**src/rtl/line_fill_unit_pkg.sv**
```systemverilog
// Shared widths, FSM encoding and address helper for the line fill unit.
// The Set array uses the same definitions so block widths always agree.
package line_fill_unit_pkg;

    localparam int ADDR_W   = 32;
    localparam int LINE_W   = 128;
    localparam int BEAT_W   = 32;
    localparam int SET_W    = 6;
    localparam int WAY_W    = 3;
    localparam int BEATS    = LINE_W / BEAT_W;
    localparam int OFFSET_W = $clog2(LINE_W / 8);
    localparam int CNT_W    = $clog2(BEATS);

    typedef enum logic [1:0] {
        IDLE  = 2'd0,
        REQ   = 2'd1,
        BEAT  = 2'd2,
        WRITE = 2'd3
    } fill_state_e;

    function automatic logic [ADDR_W-1:0] line_align(input logic [ADDR_W-1:0] addr);
        return addr & ~ADDR_W'((LINE_W / 8) - 1);
    endfunction

endpackage

```
**src/rtl/line_fill_unit_if.sv**
```systemverilog
// Miss, memory and Set-write signals of the line fill unit in one bundle.
// slave is the fill unit's view; master is the surrounding cache/memory.
interface line_fill_unit_if;
    import line_fill_unit_pkg::*;

    logic                miss_valid;
    logic                miss_ready;
    logic [ADDR_W-1:0]   miss_addr;
    logic [WAY_W-1:0]    miss_way;
    logic                mem_req_valid;
    logic                mem_req_ready;
    logic [ADDR_W-1:0]   mem_req_addr;
    logic                mem_rsp_valid;
    logic [BEAT_W-1:0]   mem_rsp_data;
    logic                set_en;
    logic [SET_W-1:0]    set_idx;
    logic [WAY_W-1:0]    set_way;
    logic [LINE_W:0]     set_block;
    logic                fill_done;

    modport slave (
        input  miss_valid, miss_addr, miss_way,
        input  mem_req_ready, mem_rsp_valid, mem_rsp_data,
        output miss_ready, mem_req_valid, mem_req_addr,
        output set_en, set_idx, set_way, set_block, fill_done
    );

    modport master (
        output miss_valid, miss_addr, miss_way,
        output mem_req_ready, mem_rsp_valid, mem_rsp_data,
        input  miss_ready, mem_req_valid, mem_req_addr,
        input  set_en, set_idx, set_way, set_block, fill_done
    );

endinterface

```
**src/rtl/line_fill_unit_line_assembler.sv**
```systemverilog
// Beat counter plus indexed line register; beat 0 lands in the low bits.
// last_beat flags the beat that completes the line.
module line_fill_unit_line_assembler
    import line_fill_unit_pkg::*;
(
    input  logic              clk,
    input  logic              rst_n,
    input  logic              clr,
    input  logic              beat_valid,
    input  logic [BEAT_W-1:0] beat_data,
    output logic [LINE_W-1:0] line,
    output logic              last_beat
);

    logic [CNT_W-1:0]  cnt;
    logic [LINE_W-1:0] line_q;

    always_ff @(posedge clk or negedge rst_n) begin
        if (!rst_n) begin
            cnt    <= '0;
            line_q <= '0;
        end else if (clr) begin
            cnt <= '0;
        end else if (beat_valid) begin
            line_q[cnt*BEAT_W +: BEAT_W] <= beat_data;
            cnt <= (cnt == CNT_W'(BEATS - 1)) ? '0 : cnt + 1'b1;
        end
    end

    assign line      = line_q;
    assign last_beat = beat_valid && (cnt == CNT_W'(BEATS - 1));

endmodule

```
**src/rtl/line_fill_unit.sv**
```systemverilog
// Miss-refill engine: one outstanding line read, beats assembled into a line,
// then a single-cycle {valid, line} write into the chosen set/way.
module line_fill_unit
    import line_fill_unit_pkg::*;
(
    input  logic            clk,
    input  logic            rst_n,
    line_fill_unit_if.slave bus
);

    fill_state_e       state, state_nxt;
    logic [ADDR_W-1:0] addr_q;
    logic [WAY_W-1:0]  way_q;
    logic              asm_clr;
    logic              beat_valid;
    logic              last_beat;
    logic [LINE_W-1:0] line;
    logic              miss_ready;
    logic              mem_req_valid;
    logic              set_en;

    always_ff @(posedge clk or negedge rst_n) begin
        if (!rst_n) begin
            state <= IDLE;
        end else begin
            state <= state_nxt;
        end
    end

    // Beats are only honoured while the FSM expects them; strays are dropped.
    always_comb begin
        state_nxt     = state;
        miss_ready    = 1'b0;
        mem_req_valid = 1'b0;
        set_en        = 1'b0;
        asm_clr       = 1'b0;
        beat_valid    = 1'b0;
        case (state)
            IDLE: begin
                miss_ready = 1'b1;
                if (bus.miss_valid) state_nxt = REQ;
            end
            REQ: begin
                mem_req_valid = 1'b1;
                if (bus.mem_req_ready) state_nxt = BEAT;
            end
            BEAT: begin
                beat_valid = bus.mem_rsp_valid;
                if (last_beat) state_nxt = WRITE;
            end
            WRITE: begin
                set_en    = 1'b1;
                asm_clr   = 1'b1;
                state_nxt = IDLE;
            end
            default: state_nxt = IDLE;
        endcase
    end

    always_ff @(posedge clk or negedge rst_n) begin
        if (!rst_n) begin
            addr_q <= '0;
            way_q  <= '0;
        end else if (state == IDLE && bus.miss_valid) begin
            addr_q <= line_align(bus.miss_addr);
            way_q  <= bus.miss_way;
        end
    end

    line_fill_unit_line_assembler u_asm (
        .clk        (clk),
        .rst_n      (rst_n),
        .clr        (asm_clr),
        .beat_valid (beat_valid),
        .beat_data  (bus.mem_rsp_data),
        .line       (line),
        .last_beat  (last_beat)
    );

    // The block is zero outside WRITE so the valid bit never leaks into Set.
    assign bus.miss_ready    = miss_ready;
    assign bus.mem_req_valid = mem_req_valid;
    assign bus.mem_req_addr  = addr_q;
    assign bus.set_en        = set_en;
    assign bus.fill_done     = set_en;
    assign bus.set_idx       = addr_q[OFFSET_W +: SET_W];
    assign bus.set_way       = way_q;
    assign bus.set_block     = set_en ? {1'b1, line} : '0;

endmodule

```
**src/flat_wrapper.sv**
```systemverilog
// flat-port wrapper written by rule: the top's interface ports become plain ports
module line_fill_unit_flat import line_fill_unit_pkg::*;
  (clk, rst_n, bus_miss_valid, bus_miss_addr, bus_miss_way, bus_mem_req_ready, bus_mem_rsp_valid, bus_mem_rsp_data, bus_miss_ready, bus_mem_req_valid, bus_mem_req_addr, bus_set_en, bus_set_idx, bus_set_way, bus_set_block, bus_fill_done);
  line_fill_unit_if bus_i ();
  input  logic clk;
  input  logic rst_n;
  input wire logic [$bits(bus_i.miss_valid)-1:0] bus_miss_valid;
  input wire logic [$bits(bus_i.miss_addr)-1:0] bus_miss_addr;
  input wire logic [$bits(bus_i.miss_way)-1:0] bus_miss_way;
  input wire logic [$bits(bus_i.mem_req_ready)-1:0] bus_mem_req_ready;
  input wire logic [$bits(bus_i.mem_rsp_valid)-1:0] bus_mem_rsp_valid;
  input wire logic [$bits(bus_i.mem_rsp_data)-1:0] bus_mem_rsp_data;
  output wire logic [$bits(bus_i.miss_ready)-1:0] bus_miss_ready;
  output wire logic [$bits(bus_i.mem_req_valid)-1:0] bus_mem_req_valid;
  output wire logic [$bits(bus_i.mem_req_addr)-1:0] bus_mem_req_addr;
  output wire logic [$bits(bus_i.set_en)-1:0] bus_set_en;
  output wire logic [$bits(bus_i.set_idx)-1:0] bus_set_idx;
  output wire logic [$bits(bus_i.set_way)-1:0] bus_set_way;
  output wire logic [$bits(bus_i.set_block)-1:0] bus_set_block;
  output wire logic [$bits(bus_i.fill_done)-1:0] bus_fill_done;
  assign bus_i.miss_valid = bus_miss_valid;
  assign bus_i.miss_addr = bus_miss_addr;
  assign bus_i.miss_way = bus_miss_way;
  assign bus_i.mem_req_ready = bus_mem_req_ready;
  assign bus_i.mem_rsp_valid = bus_mem_rsp_valid;
  assign bus_i.mem_rsp_data = bus_mem_rsp_data;
  assign bus_miss_ready = bus_i.miss_ready;
  assign bus_mem_req_valid = bus_i.mem_req_valid;
  assign bus_mem_req_addr = bus_i.mem_req_addr;
  assign bus_set_en = bus_i.set_en;
  assign bus_set_idx = bus_i.set_idx;
  assign bus_set_way = bus_i.set_way;
  assign bus_set_block = bus_i.set_block;
  assign bus_fill_done = bus_i.fill_done;
  line_fill_unit u_core (.clk(clk), .rst_n(rst_n), .bus(bus_i));
endmodule
```
**config.mk**
```make
export PLATFORM = asap7
export DESIGN_NAME = line_fill_unit_flat
export DESIGN_NICKNAME = d
export VERILOG_FILES = /design/src/rtl/line_fill_unit_pkg.sv /design/src/rtl/line_fill_unit_if.sv /design/src/rtl/line_fill_unit_line_assembler.sv /design/src/rtl/line_fill_unit.sv /design/src/flat_wrapper.sv
export SDC_FILE = /design/constraint.sdc
export NUM_CORES = 1
export LEC_CHECK = 0
export ABC_AREA = 1
export BUFFER_PORTS_ARGS = -buffer_cell BUFx3_ASAP7_75t_R
export CORE_MARGIN = 1.2
export CORE_UTILIZATION = 35
export CORNER = BC
export CTS_BUF_LIST = BUFx8_ASAP7_75t_R BUFx16f_ASAP7_75t_R
export DETAILED_ROUTE_END_ITERATION = 12
export PLACE_DENSITY = 0.64
export REMOVE_ABC_BUFFERS = 1
export SYNTH_ARGS = -nofsm -noshare
export SYNTH_HDL_FRONTEND = slang
export SYNTH_HIERARCHICAL = 1
export SYNTH_MINIMUM_KEEP_SIZE = 0
export SYNTH_SLANG_ARGS = --single-unit
```
**constraint.sdc**
```tcl
# times in ps, capacitances in fF
create_clock -name clk -period 315 [get_ports clk]
set_clock_uncertainty 10 [all_clocks]
set_input_delay 31.5 -clock clk [delete_from_list [all_inputs] [get_ports clk]]
set_output_delay 31.5 -clock clk [all_outputs]
set_load 2 [all_outputs]
```
**asap7_excerpts/config.mk**
```make
# Some lines of asap7/config.mk
# A value set with ?= is a default, which the design's own settings replace.
export DONT_USE_CELLS          = *x1p*_ASAP7* *xp*_ASAP7*
export DONT_USE_CELLS          += SDF* ICG*
export IO_PLACER_H             ?= M4
export IO_PLACER_V             ?= M5
export PLACE_DENSITY ?= 0.60
export MIN_ROUTING_LAYER       ?= M2
export MIN_CLK_ROUTING_LAYER   ?= M4
export MAX_ROUTING_LAYER       ?= M7
```
**asap7_excerpts/tech.lef**
```lef
# Some lines of asap7/lef/asap7_tech_1x_201209.lef
LAYER M1
  TYPE ROUTING ;
  DIRECTION VERTICAL ;
  PITCH 0.036 ;
  WIDTH 0.018 ;
END M1
LAYER M2
  TYPE ROUTING ;
  DIRECTION HORIZONTAL ;
  WIDTH 0.018 ;
  PITCH 0.045 0.036 ;
END M2
LAYER M3
  TYPE ROUTING ;
  DIRECTION VERTICAL ;
  PITCH 0.036 ;
  WIDTH 0.018 ;
END M3
LAYER M4
  TYPE ROUTING ;
  DIRECTION HORIZONTAL ;
  PITCH 0.048 ;
  WIDTH 0.024 ;
END M4
LAYER M5
  TYPE ROUTING ;
  DIRECTION VERTICAL ;
  PITCH 0.048 ;
  WIDTH 0.024 ;
END M5
LAYER M6
  TYPE ROUTING ;
  DIRECTION HORIZONTAL ;
  PITCH 0.064 ;
  WIDTH 0.032 ;
END M6
LAYER M7
  TYPE ROUTING ;
  DIRECTION VERTICAL ;
  PITCH 0.064 ;
  WIDTH 0.032 ;
  TYPE ROUTING ;
  DIRECTION VERTICAL ;
END M7
# Some lines of asap7/lef/asap7sc7p5t_28_R_1x_220121a.lef
SITE asap7sc7p5t
  CLASS CORE ;
  SIZE 0.054 BY 0.270 ;
END asap7sc7p5t
```
**asap7_excerpts/setRC.tcl**
```tcl
# Some lines of asap7/setRC.tcl
# kohm/um and fF/um, for estimates until the routed wires are extracted.
set_layer_rc -layer M2 -resistance 4.62311E-02 -capacitance 1.84542E-01
set_layer_rc -layer M3 -resistance 3.63251E-02 -capacitance 1.53955E-01
set_layer_rc -layer M4 -resistance 2.03083E-02 -capacitance 1.89434E-01
set_layer_rc -layer M5 -resistance 1.93005E-02 -capacitance 1.71593E-01
set_layer_rc -layer M6 -resistance 1.18619E-02 -capacitance 1.76146E-01
set_layer_rc -layer M7 -resistance 1.25311E-02 -capacitance 1.47030E-01
set_wire_rc -signal -resistance 3.23151E-02 -capacitance 1.73323E-01
set_wire_rc -clock -resistance 5.13971E-02 -capacitance 1.44549E-01
```
**asap7_excerpts/cells.lib**
```liberty
/* Parts of the Liberty data used for synthesis and timing (excerpt, values as in the source). It
   holds, for a selection of cell families, the type with the most instances after synthesis of the
   first run. Some cells of the worst setup path after layout of the first run are included. Some of
   that path's arcs have their delay table, with only the index points near the path's slews and
   loads. Further tables are examples, with their first few index points only. Units and nominal
   conditions, the same in each file, are given once. Other cells, attributes and tables are
   omitted. */
/* asap7/lib/NLDM/asap7sc7p5t_INVBUF_RVT_FF_nldm_220122.lib.gz */
library (asap7sc7p5t_INVBUF_RVT_FF_nldm_211120) {
  delay_model : table_lookup;
  capacitive_load_unit (1,ff);
  leakage_power_unit : "1pW";
  time_unit : "1ps";
  voltage_unit : "1V";
  input_threshold_pct_fall : 50;
  input_threshold_pct_rise : 50;
  nom_temperature : 0;
  nom_voltage : 0.77;
  output_threshold_pct_fall : 50;
  output_threshold_pct_rise : 50;
  slew_lower_threshold_pct_fall : 10;
  slew_lower_threshold_pct_rise : 10;
  slew_upper_threshold_pct_fall : 90;
  slew_upper_threshold_pct_rise : 90;
  operating_conditions (PVT_0P77V_0C) {
    process : 1;
    temperature : 0;
    voltage : 0.77;
  }
  lu_table_template (delay_template_7x7_x1) {
    variable_1 : input_net_transition;
    variable_2 : total_output_net_capacitance;
  }
  cell (BUFx3_ASAP7_75t_R) {
    area : 0.08748;
    pin (Y) {
      direction : output;
      function : "A";
      max_capacitance : 92.16;
      timing () {
        related_pin : "A";
        timing_sense : positive_unate;
        timing_type : combinational;
        cell_rise (delay_template_7x7_x1) {
          index_1 ("10, 20");
          index_2 ("1.44, 2.88");
          values ( \
            "13.1278, 14.7776", \
            "15.8255, 17.495" \
          );
        }
      }
    }
    pin (A) {
      direction : input;
      capacitance : 0.693513;
    }
  }
  cell (BUFx6f_ASAP7_75t_R) {
    area : 0.1458;
    pin (Y) {
      direction : output;
      function : "A";
      max_capacitance : 184.32;
      timing () {
        related_pin : "A";
        timing_sense : positive_unate;
        timing_type : combinational;
        cell_rise (delay_template_7x7_x1) {
          index_1 ("10, 20, 40");
          index_2 ("46.08, 92.16");
          values ( \
            "33.1754, 54.0266", \
            "35.7968, 56.5456", \
            "39.4394, 60.216" \
          );
        }
      }
    }
    pin (A) {
      direction : input;
      capacitance : 1.33316;
    }
  }
  cell (INVx1_ASAP7_75t_R) {
    area : 0.04374;
    leakage_power () {
      value : 32.6162;
    }
    pin (Y) {
      direction : output;
      function : "!A";
      max_capacitance : 46.08;
    }
    pin (A) {
      direction : input;
      capacitance : 0.683716;
    }
  }
  cell (INVx4_ASAP7_75t_R) {
    area : 0.08748;
    pin (Y) {
      direction : output;
      function : "!A";
      max_capacitance : 184.32;
      timing () {
        related_pin : "A";
        timing_sense : negative_unate;
        timing_type : combinational;
        cell_rise (delay_template_7x7_x1) {
          index_1 ("10, 20, 40");
          index_2 ("2.88, 5.76");
          values ( \
            "6.37304, 8.66203", \
            "8.36715, 11.3592", \
            "11.0882, 15.041" \
          );
        }
      }
    }
    pin (A) {
      direction : input;
      capacitance : 2.5933;
    }
  }
}
/* asap7/lib/NLDM/asap7sc7p5t_OA_RVT_FF_nldm_211120.lib.gz */
library (asap7sc7p5t_OA_RVT_FF_nldm_211120) {
  power_lut_template (power_template_7x7_x1) {
    variable_1 : input_transition_time;
    variable_2 : total_output_net_capacitance;
  }
  cell (OAI21x1_ASAP7_75t_R) {
    area : 0.11664;
    leakage_power () {
      value : 91.5746;
    }
    pin (Y) {
      direction : output;
      function : "(!A1 * !A2) + (!B)";
      max_capacitance : 46.08;
      internal_power () {
        related_pin : "B";
        when : "(!A1 * A2)";
        rise_power (power_template_7x7_x1) {
          index_1 ("5, 10");
          index_2 ("0.72, 1.44");
          values ( \
            "0.448331, 0.457", \
            "0.437945, 0.443176" \
          );
        }
      }
    }
    pin (A1) {
      direction : input;
      capacitance : 1.23921;
    }
    pin (A2) {
      direction : input;
      capacitance : 1.07892;
    }
    pin (B) {
      direction : input;
      capacitance : 1.37889;
    }
  }
}
/* asap7/lib/NLDM/asap7sc7p5t_SIMPLE_RVT_FF_nldm_211120.lib.gz */
library (asap7sc7p5t_SIMPLE_RVT_FF_nldm_250407) {
  lu_table_template (delay_template_7x7) {
    variable_1 : input_net_transition;
    variable_2 : total_output_net_capacitance;
  }
  cell (AND3x2_ASAP7_75t_R) {
    area : 0.10206;
    pin (Y) {
      direction : output;
      function : "(A * B * C)";
      max_capacitance : 92.16;
      timing () {
        related_pin : "A";
        timing_sense : positive_unate;
        timing_type : combinational;
        cell_rise (delay_template_7x7) {
          index_1 ("80, 160");
          index_2 ("1.44, 2.88");
          values ( \
            "34.4359, 37.4083", \
            "42.8951, 46.0487" \
          );
        }
      }
    }
    pin (A) {
      direction : input;
      capacitance : 0.654126;
    }
    pin (B) {
      direction : input;
      capacitance : 0.612335;
    }
    pin (C) {
      direction : input;
      capacitance : 0.645518;
    }
  }
  cell (NAND2x1_ASAP7_75t_R) {
    area : 0.08748;
    cell_leakage_power : 73.0228;
    leakage_power () {
      value : 73.0228;
    }
    pin (Y) {
      direction : output;
      function : "(!A) + (!B)";
      max_capacitance : 46.08;
    }
    pin (A) {
      direction : input;
      capacitance : 1.07898;
    }
    pin (B) {
      direction : input;
      capacitance : 1.08055;
    }
  }
}
/* asap7/lib/NLDM/asap7sc7p5t_SEQ_RVT_FF_nldm_220123.lib */
library (asap7sc7p5t_SEQ_RVT_FF_nldm_220123) {
  lu_table_template (delay_template_7x7) {
    variable_1 : input_net_transition;
    variable_2 : total_output_net_capacitance;
  }
  power_lut_template (passive_power_template_7x1) {
    variable_1 : input_transition_time;
  }
  cell (DFFASRHQNx1_ASAP7_75t_R) {
    area : 0.37908;
    leakage_power () {
      value : 190.671;
    }
    pin (QN) {
      direction : output;
      function : "IQN";
      max_capacitance : 46.08;
      timing () {
        related_pin : "CLK";
        timing_sense : non_unate;
        timing_type : rising_edge;
        cell_fall (delay_template_7x7) {
          index_1 ("10, 20, 40");
          index_2 ("2.88, 5.76");
          values ( \
            "48.2945, 57.9249", \
            "51.0991, 60.73", \
            "55.2367, 64.8754" \
          );
        }
      }
    }
    pin (CLK) {
      direction : input;
      capacitance : 0.503152;
      internal_power () {
        when : "(!D * !RESETN * !SETN * !QN)";
        rise_power (passive_power_template_7x1) {
          index_1 ("5, 10");
          values ( \
            "0.3345, 0.32966" \
          );
        }
      }
    }
    pin (D) {
      direction : input;
      capacitance : 0.623429;
    }
    pin (RESETN) {
      direction : input;
      capacitance : 0.802909;
    }
    pin (SETN) {
      direction : input;
      capacitance : 1.16446;
    }
    ff (IQN,IQNN) {
      clear : "!SETN";
      clocked_on : "CLK";
      next_state : "!D";
      preset : "!RESETN";
    }
  }
}
```
The excerpt's cells in the synthesized netlist of the first run
{"cell_type": "INVx1", "n": 196, "total_area_um2": 8.573}
{"cell_type": "DFFASRHQNx1", "n": 163, "total_area_um2": 61.790}
{"cell_type": "OAI21x1", "n": 159, "total_area_um2": 18.546}
{"cell_type": "NAND2x1", "n": 104, "total_area_um2": 9.098}
{"cell_type": "BUFx3", "n": 52, "total_area_um2": 4.549}
{"cell_type": "AND3x2", "n": 49, "total_area_um2": 5.001}
{"cell_type": "BUFx6f", "n": 26, "total_area_um2": 3.791}
{"cell_type": "INVx4", "n": 1, "total_area_um2": 0.087}
{"cell_type": "other types (19)", "n": 353, "total_area_um2": 41.422}
{"cell_type": "total", "n": 1103, "total_area_um2": 152.857}

Slew, load and delay along the final worst setup path of the first run
Extracted parasitics: loads include the wires, and delays are computed at the effective capacitance, not at the whole load.
{"block": "layout_path_start", "path_type": "reg2out", "launch_clk_at_ps": 57.3}
{"cell_type": "DFFASRHQNx1", "arc": "CLK->QN", "edges": "rise->fall", "input_wire_delay_ps": 0.0, "input_transition_ps": 11.2, "fanout": 2, "load_fF": 3.52, "cell_delay_ps": 50.7, "out_arrival_ps": 108.0}
{"cell_type": "INVx4", "arc": "A->Y", "edges": "fall->rise", "input_wire_delay_ps": 0.3, "input_transition_ps": 30.9, "fanout": 4, "load_fF": 3.95, "cell_delay_ps": 11.1, "out_arrival_ps": 119.3}
{"cell_type": "BUFx6f", "arc": "A->Y", "edges": "rise->rise", "input_wire_delay_ps": 0.2, "input_transition_ps": 13.7, "fanout": 88, "load_fF": 72.20, "cell_delay_ps": 26.6, "out_arrival_ps": 146.1}
{"cell_type": "AND3x2", "arc": "A->Y", "edges": "rise->rise", "input_wire_delay_ps": 45.5, "input_transition_ps": 155.9, "fanout": 1, "load_fF": 0.83, "cell_delay_ps": 41.1, "out_arrival_ps": 232.8}
{"cell_type": "BUFx3", "arc": "A->Y", "edges": "rise->rise", "input_wire_delay_ps": 0.1, "input_transition_ps": 11.8, "fanout": 1, "load_fF": 2.24, "cell_delay_ps": 14.5, "out_arrival_ps": 247.3}
{"block": "layout_capture", "arrival_ps": 247.5, "required_time_ps": 273.5, "slack_ps": 26.0}

==> run metrics, run 1 <==
placed wire-length estimate 2.48 mm; WL per Instance 2.19 um; starting density of the core 0.357; clock sink count roughly 160; Slew headroom 0.507; Hold Path Origin bus_mem_rsp_data[9]; Nets 1,683; antenna viol nets, final 0; Peak VDD IR around 0.0086 V; max-cap violations 0; CTS Root Cell BUFx8; Setup WS post-layout approximately 26 ps; Worst Reg2Reg Path Length in Cells 7; post-route minimum period between 200 and 300 ps; outcome finished, violations left; r2r endpoint u_core/u_asm/line[13]; crit-path max cell delay 51 ps; dpl ws between 40 and 50 ps; crit path max fanout 88; Hold Crit Endpoint u_core/u_asm/line[9]; Synth Cell Area 153 um2; Avg Cell Area, Syn 0.139 um2; CP Class reg2out; post-synthesis cell type count 27; H-tree depth 4; post-layout util 0.460; startpoint types flip-flop; M4 WL post-DR about 450 um; RSZ-0062 raised after global routing false; later-pin clock latency in the skew report 73 ps; WL M3 1.86 mm; IO Pins ~250; CP Data Arrival Time 248 ps; FMAX 3.46 GHz; Seq/Total Area, Yosys 0.404; gr usage total 0.0849; final worst-path cycle share 0.918; WL final ~3.9 mm; flop-to-flop setup slack 38 ps; share of layout cells above drive strength 1 0.340; most frequent cells in the layout BUFx3 (252), INVx1 (200), BUFx2 (193); clk slew on worst S/H paths 11 ps; crit path cell chain INVx4 > BUFx6f > AND3x2 > BUFx3; Layout fillers around 2.0k; Hold Vio Cnt, Final 2; first-iteration detailed-routing DRC count 178; leakage roughly 99 nW; core area 428 um2; overall power 5.27 mW; Num CTS Buffers 17; synthesized flop and latch total ~160; placed cell count 1,550; hold_ws -1.87 ps; CTS tree done; placed standard-cell area 176 um2; CP required 274 ps; Final GP Congestion 0.546; Synth Instances about 1.1k; largest net degree at the start of global routing between 100 and 150; setup violators final 0; Hold Path Depth 5; 1st-pass router iterations 4; DRT M2 WL 1.46 mm; die area 543 um2; Vias 11.6k; Die H roughly 23 um; R2R Path Start u_core/state[0]; commonest non-fill, non-tap cell in the layout BUFx3; Vias/cell about 6.6; Finished Cell Area 197 um2; Layout Cells excl Fill 1,772; power per cell area between 20,000 and 30,000 nW/um2; total grt overflow 0; Die Wd 23.3 um; Layout Area Growth over Synthesis 28.8%; IO buf count 237; vias in the first global route around 11k; Core Rows 76; synth warn 34; Setup Total Neg Slack 0 ps; worst hold path class in2reg; Worst-Margin Slew 158 ps; Slowest cell on crit path DFFASRHQNx1; deepest clock path buffer count 2; Slew Viols, Final 0; Diodes inserted 0; violated checks hold timing; Worst setup EP type output port; first-pass GRT wire length 5.81 mm; DR DRC count 0
synthesized netlist by cell type:
library cell,number,area [um2]
AND2x2,1,0.0875
AND3x1,79,6.91
AND3x2,49,5.00
AND3x4,1,0.204
AOI21x1,33,3.85
BUFx12f,2,0.525
BUFx2,53,3.86
BUFx3,52,4.55
BUFx4,2,0.204
BUFx4f,1,0.117
BUFx6f,26,3.79
DFFASRHQNx1,163,61.8
INVx1,196,8.57
INVx2,4,0.233
INVx4,1,0.0875
INVx5,1,0.102
NAND2x1,104,9.10
NAND2x2,2,0.292
NAND3x1,99,15.9
NAND3x2,1,0.292
NOR2x1,35,3.06
NOR2x2,3,0.437
NOR3x1,32,5.13
OA21x2,1,0.102
OAI21x1,159,18.5
TIEHIx1,2,0.0875
TIELOx1,1,0.0437
power by group:
group          internal, mW  switching [mW]  total [mW]  leakage, nW
Sequential             1.31           0.128        1.44         18.7
Combinational          1.02            1.94        2.97         74.8
Clock                 0.532           0.333       0.865         6.00
layout make-up:
cell class	instances	area [um2]	share of cell area
well taps	152	4.43	0.0225
clock buffers	19	5.66	0.0287
flip-flops and latches	163	61.8	0.314
clock inverters	9	0.554	0.00281
inverters	202	9.00	0.0457
multi-input cells	599	69.0	0.350
tie cells	167	7.30	0.0371
repair buffers	461	39.1	0.199
critical path: cells and delay by family (launching register included):
family	cells	cell delay, ps
buffers and inverters	3	52
and+or+nand+nor	1	41
DFF	1	51
worst max path at each step:
| stage | startpoint | cells after the start | endpoint |
|---|---|---|---|
| after floorplan | u_core/state[1] | 6 | u_core/u_asm/cnt[1] |
| after global placement | u_core/state[1] | 8 | u_core/u_asm/line[22] |
| after detailed placement | u_core/state[1] | 8 | u_core/u_asm/line[22] |
| after CTS | u_core/state[1] | 4 | bus_set_block[66] |
| after global routing | u_core/state[0] | 4 | bus_set_block[68] |
| final | u_core/state[1] | 4 | bus_set_block[57] |
flip-flops by register name, summed over array words and instances, names as in the netlist:
register / count
u_core/u_asm/cnt: 2
u_core/u_asm/line: 128
u_core/bus.set_way: 3
u_core/bus.mem_req_addr: 28
u_core/state: 2
logic make-up (layout without fill, tap and decap cells):
family                 after synthesis  count (layout)  synth area share
and+or+nand+nor                    406             406             0.304
buffers and inverters              338             691             0.144
AOI/OAI and AO/OA                  193             193             0.147
DFF                                163             163             0.404
other                                3             167          0.000858
metal layers:
layer	vias to the layer above	track usage
M5	2	0.0178
M4	122	0.0402
M3	720	0.167
M7	-	0
M1	4277	-
M6	0	0
M2	6507	0.192
what timing repair did:
action	CTS	global route
hold buffers	163	30
resized for setup	0	3
setup buffers	0	1
setup endpoints to repair	0	43
hold endpoints to repair	206	34
No activity file was read; power rests on OpenSTA's default activity.
==> run 2, diff against run 1 <==
- ABC_AREA: 1 -> unset
- GPL_TIMING_DRIVEN: unset -> 0
- PLACE_DENSITY: 0.64 -> 0.65
==> run 2 against run 1 <==
Net effect:
- the flow now finishes without violations
- clock power up 3.5%
- non-clock buffer count down 39
- sequential power down 8%
==> run metrics, run 2 <==
post-route minimum period 302 ps; RSZ-0062 raised after global routing false; Synth Cell Area ~130 um2; Nets 1,475; first-iteration detailed-routing DRC count about 190; outcome completed; IO buf count 237; Worst Reg2Reg Path Length in Cells 7; synth warn 34; Vias 10.5k; Slew Viols, Final 0; CTS tree done; starting density of the core 0.357; Hold Vio Cnt, Final 0; Die H ~21 um; setup violators final 0; CP required 350 ps; M3 Use GR 0.179; Peak VDD IR 0.00772 V; crit path max fanout between 70 and 80; cell taking the most area after synthesis DFFASRHQNx1; clock sink count 163; commonest non-fill, non-tap cell in the layout BUFx3; Finished Cell Area 172 um2; Worst setup EP type flip-flop; Area contributors post-synth DFFASRHQNx1 (49%), AO21x2 (12%), AND2x2 (9.1%), AND5x1 (8.9%), INVx1 (5.6%); commonest cells in the netlist DFFASRHQNx1 (163), INVx1 (160), AO21x2 (152); post-synthesis cell type count 24; Avg Cell Area, Syn 0.140 um2; Final GP Congestion roughly 0.53; 1st-pass router iterations 4; prevailing post-synth register cell DFFASRHQNx1; worst hold path class in2reg; post-synth top area share 0.493; startpoint types flip-flop; Seq/Total Area, Yosys 0.493; placed standard-cell area 152 um2; most frequent cells in the layout BUFx3 (241), BUFx2 (165), DFFASRHQNx1 (163), TIEHIx1 (163), INVx1 (161); WL M3 between 1.5 and 2 mm; overall power 4.12 mW; WL final between 3 and 4 mm; Int Pwr between 2 and 3 mW; global route hottest layer M2; Slew headroom 0.309; antenna viol nets, final 0; sw frac 0.352; synthesized flop and latch total 163; Layout Area Growth over Synthesis 37.1%; vias in the first global route 9,490; Die Wd 21.3 um; Hold Path Depth 4; max-cap violations 0; flop-to-flop setup slack 13 ps; CP Data Arrival Time 337 ps; clock share of power 0.217; WL per Instance 2.31 um; Core Rows 69; CP Class reg2reg; Synth Instances 893; FMAX 3.31 GHz; Largest register FFs 128; power per cell area approximately 24,000 nW/um2; Synth async-reset ratio 1.00; sequential share of power 0.323; Vias/cell 6.73; placed wire-length estimate ~2.2 mm; post-layout util 0.489; final worst-path cycle share 0.959; largest net degree at the start of global routing 76; DR DRC count 0; deepest clock path buffer count 2; clk slew on worst S/H paths 11 ps; M4 WL post-DR 407 um; M4 Use GR 0.0343; Layout Cells excl Fill 1,554; Layout fillers 1,717; r2r endpoint u_core/u_asm/line[37]; share of layout cells above drive strength 1 0.530; H-tree depth 4; Hold Path Origin bus_mem_rsp_data[0]; Setup WS post-layout 13.0 ps; leakage 93.2 nW; placed cell count 1,350; dpl ws -15.2 ps; R2R Path Start u_core/state[1]; first-pass GRT wire length 5.44 mm; CTS Root Cell BUFx8; Worst-Margin Slew 221 ps; logic gate share of total power 0.459; gr usage total 0.0938; later-pin clock latency in the skew report 60 ps; die area 455 um2; DRT M2 WL 1.40 mm; IO Pins 246; total grt overflow 0; M2 Resource Use GR 0.225; Hold Crit Endpoint u_core/u_asm/line[0]; Num CTS Buffers 17; Diodes inserted 0; core area 351 um2; Psw 1.45 mW; count leader, synth DFFASRHQNx1
[run 2: cell types whose count changed in the layout (fill, tap and decap cells not counted), sizes merged, moves of 3 or more]
cell / delta
AND2: +131
AND3: -127
AND4: +32
AND5: +96
AO21: +161
AOI21: -33
BUF: -39
INV: -35
NAND2: -106
NAND3: -100
NOR2: -3
NOR3: -31
OAI21: -159
OR4: +6
[run 2: worst max-delay path by stage]
stage / to / start / slack [ps] / cells past startpoint
after floorplan: u_core/u_asm/line[10] / u_core/state[0] / -279 / 4
after global placement: u_core/u_asm/line[28] / u_core/state[0] / -495 / 4
after detailed placement: u_core/u_asm/line[31] / u_core/u_asm/cnt[1] / -15 / 5
after CTS: u_core/u_asm/line[87] / u_core/state[0] / 12 / 7
after global routing: u_core/u_asm/line[86] / u_core/state[1] / 3 / 7
final: u_core/u_asm/line[37] / u_core/state[1] / 13 / 7
[run 2: area by class of cell]
cell class              instances  area [um2]  share of cell area
flip-flops and latches        163        61.8               0.360
multi-input cells             468        47.0               0.274
repair buffers                422        37.4               0.218
inverters                     164        7.32              0.0426
tie cells                     167        7.30              0.0425
clock buffers                  19        5.66              0.0329
well taps                     138        4.02              0.0234
clock inverters                13        1.22             0.00713
[run 2: per-layer routing]
layer	share of wire	vias to the layer above
M6	0	0
M7	0	-
M5	0.028	0
M2	0.39	5745
M3	0.47	783
M4	0.11	118
M1	-	3812
[run 2: per-stage QoR]
| step | setup TNS, ps | hold slack (ps) |
|---|---|---|
| 5_1_grt | 0 | 0.356 |
| 3_5_place_dp | -953 | 36.1 |
| 4_1_cts | 0 | 0.220 |
| 6_report | 0 | 2.94 |
| 2_1_floorplan | -43758 | 4.60 |
| 3_3_place_gp | -83481 | 36.2 |
[run 2: logic make-up (layout without fill, tap and decap cells)]
logic type                count (synthesis)  in the layout  synth area share
xor gates and xnor gates                  1              1           0.00128
buffers and inverters                   261            618             0.134
and+or+nand+nor                         302            304             0.239
AOI/OAI and AO/OA                       163            163             0.132
DFF                                     163            163             0.493
other                                     3            167           0.00105
[run 2: worst max-delay path, stage by stage, from the launching register on]
cell	delay (ps)
DFFASRHQNx1	51
NOR2x2	17
BUFx16f	21
BUFx16f	26
INVx6	24
BUFx16f	27
AND5x1	38
AO21x2	13
[run 2: power groups by stage]
stage / combinational, mW / sequential, mW / clock (mW)
4_1_cts: 1.87 / 1.34 / 0.910
6_report: 1.89 / 1.33 / 0.895
2_1_floorplan: 1.13 / 1.39 / 0
3_3_place_gp: 1.59 / 1.43 / 0
5_1_grt: 1.98 / 1.35 / 0.929
3_5_place_dp: 1.71 / 1.36 / 0
[run 2: what timing repair did]
item	CTS	global route
hold buffers	165	0
pin swaps	2	0
gates cloned	2	0
resized for setup	3	3
hold endpoints to repair	200	0
setup buffers	2	3
endpoints found under the setup margin	115	79
==> run 3, diff against run 2 <==
- CELL_PAD_IN_SITES_DETAIL_PLACEMENT: unset -> 0
- CELL_PAD_IN_SITES_GLOBAL_PLACEMENT: unset -> 1
- PLACE_DENSITY: 0.65 -> 0.77
- REMOVE_ABC_BUFFERS: 1 -> unset
==> run 3 against run 2 <==
Net effect:
- count of clock-buffer cells in the layout did not move
- critical path depth down 2
- sequential share of layout area decreased by 0.83 points
- maximum frequency increased by 10%
- via count is 3.9% higher
- hold slack got worse by 1.2 ps
- sequential power barely moved
- die area is the same
- global-route usage rose by 0.53 points
- routed wire length is 5.4% higher
- combinational power increased by 4%
- design area grew 2.4%
- largest cell class unchanged
==> run metrics, run 3 (synthesis results as in run 2) <==
outcome completed; Die H 21.3 um; later-pin clock latency in the skew report 60 ps; startpoint types flip-flop; setup violators final 0; first-pass GRT wire length 5.62 mm; power per cell area 23,700 nW/um2; RSZ-0062 raised after global routing false; vias in the first global route 9,874; placed wire-length estimate approximately 2.8 mm; deepest clock path buffer count 2; FMAX between 3 and 4 GHz; share of layout cells above drive strength 1 0.549; WL final around 3.8 mm; leakage 98.4 nW; CTS Root Cell BUFx8; largest net degree at the start of global routing 70; WL per Instance 2.33 um; max-cap violations 0; Top Family by Delay on Critical Path buffers and inverters; Crit. Startpoint u_core/state[1]; WL M3 1.77 mm; sequential share of power 0.319; 1st-pass router iterations 3; first-iteration detailed-routing DRC count 212; Peak VDD IR between 0.008 and 0.009 V; antenna viol nets, final 0; CP required 274 ps; CTS tree done; Worst-Margin Slew 132 ps; hold_ws 1.73 ps; total grt overflow 0; worst hold path class in2reg; Diodes inserted 0; Setup Total Neg Slack 0 ps; IO Pins 246; R2R Path Start u_core/state[1]; crit path max fanout 10; H-tree depth 4; Num CTS Buffers 17; DR DRC count 0; Vias/cell 6.69; Slew Viols, Final 0; DRT M2 WL 1.46 mm; IO buf count 237; M4 WL post-DR between 400 and 500 um; post-route minimum period 274 ps; Final GP Congestion 0.565; crit-path max cell delay between 50 and 60 ps; most frequent cells in the layout BUFx3 (245), BUFx2 (219), INVx1 (163), DFFASRHQNx1 (163), TIEHIx1 (163); Hold Path Origin bus_mem_rsp_data[27]; logic gate share of total power 0.470; core area around 350 um2; Int Pwr 2.71 mW; clk slew on worst S/H paths 12 ps; gr usage total 0.0991; Layout fillers approximately 1.9k; Psw 1.45 mW; Nets between 1.5k and 2k; Slew headroom 0.587; Largest register FFs 128; CP most frequent cell BUFx2; clock share of power 0.210; post-layout util 0.501; commonest non-fill, non-tap cell in the layout BUFx3; crit path cell chain NOR2x1 > BUFx2 > BUFx2 > AND2x2 > BUFx3; FF+latch area 61.8 um2; sw frac 0.349; Vias 10.9k; WP buf/inv 3; Die Wd 21.3 um; Core Rows 69; CP Class reg2out; starting density of the core 0.357; die area 455 um2; Hold Vio Cnt, Final 0; Slowest cell on crit path DFFASRHQNx1; clock sink count 163; multi-input logic area 46.6 um2; final worst-path cycle share 0.868; Worst setup EP type output port; CP Data Arrival Time 232 ps; Post-CTS Setup Bufs 0; Layout Area Growth over Synthesis 40.4%
[run 3: area by class of cell]
type,count,area share
flip-flops and latches,163,0.351
multi-input cells,466,0.265
repair buffers,397,0.187
plain buffers,97,0.0540
tie cells,167,0.0415
inverters,164,0.0413
clock buffers,19,0.0322
well taps,138,0.0229
clock inverters,12,0.00464
[run 3: routing by layer]
layer | share of wire | up-vias | track usage
M7 | 0 | - | 0
M6 | 0 | 0 | 0
M5 | 0.031 | 0 | 0.0250
M4 | 0.11 | 156 | 0.0348
M3 | 0.47 | 880 | 0.193
M2 | 0.39 | 5882 | 0.234
M1 | - | 3945 | -
[run 3: power groups by stage]
stage	sequential [mW]	clock, mW	combinational [mW]
detailed placement	1.34	0	1.82
CTS	1.33	0.880	1.95
finish	1.33	0.875	1.96
global route	1.34	0.903	2.04
global placement	1.34	0	1.80
floorplan	1.33	0	1.34
[run 3: worst paths after layout]
kind	endpoint	slack, ps	cells past startpoint
max in group asynchronous	u_core/u_asm/line[39]	196	6
worst min-delay path	u_core/u_asm/line[123]	2	4
worst max-delay path	bus_set_block[105]	41	5
worst max register to register	u_core/u_asm/line[64]	71	7
min in group asynchronous	u_core/bus.mem_req_addr[22]	11	5
worst min register to register	u_core/u_asm/line[104]	39	2
[run 3: worst register-to-register path, stage by stage (launching register included)]
cell         delay (ps)
DFFASRHQNx1          51
NOR2x1               22
BUFx2                39
INVx2                20
BUFx6f               20
BUFx6f               20
AND5x1               32
AO21x2               13
[run 3: timing repair]
| item | 4_1_cts | 5_1_grt |
|---|---|---|
| endpoints found under the setup margin | 0 | 0 |
| gates resized for setup | 0 | 0 |
| hold buffers | 157 | 1 |
| hold endpoints to repair | 195 | 1 |
[run 3: metrics by stage]
stage	setup slack (ps)	cell area (um2)	std cells	total power, mW
floorplan	102	132	1057	2.67
global placement	74.2	157	1432	3.15
detailed placement	74.3	158	1434	3.16
CTS	39.3	176	1622	4.16
global route	32.4	176	1623	4.29
finish	41.4	176	1623	4.16
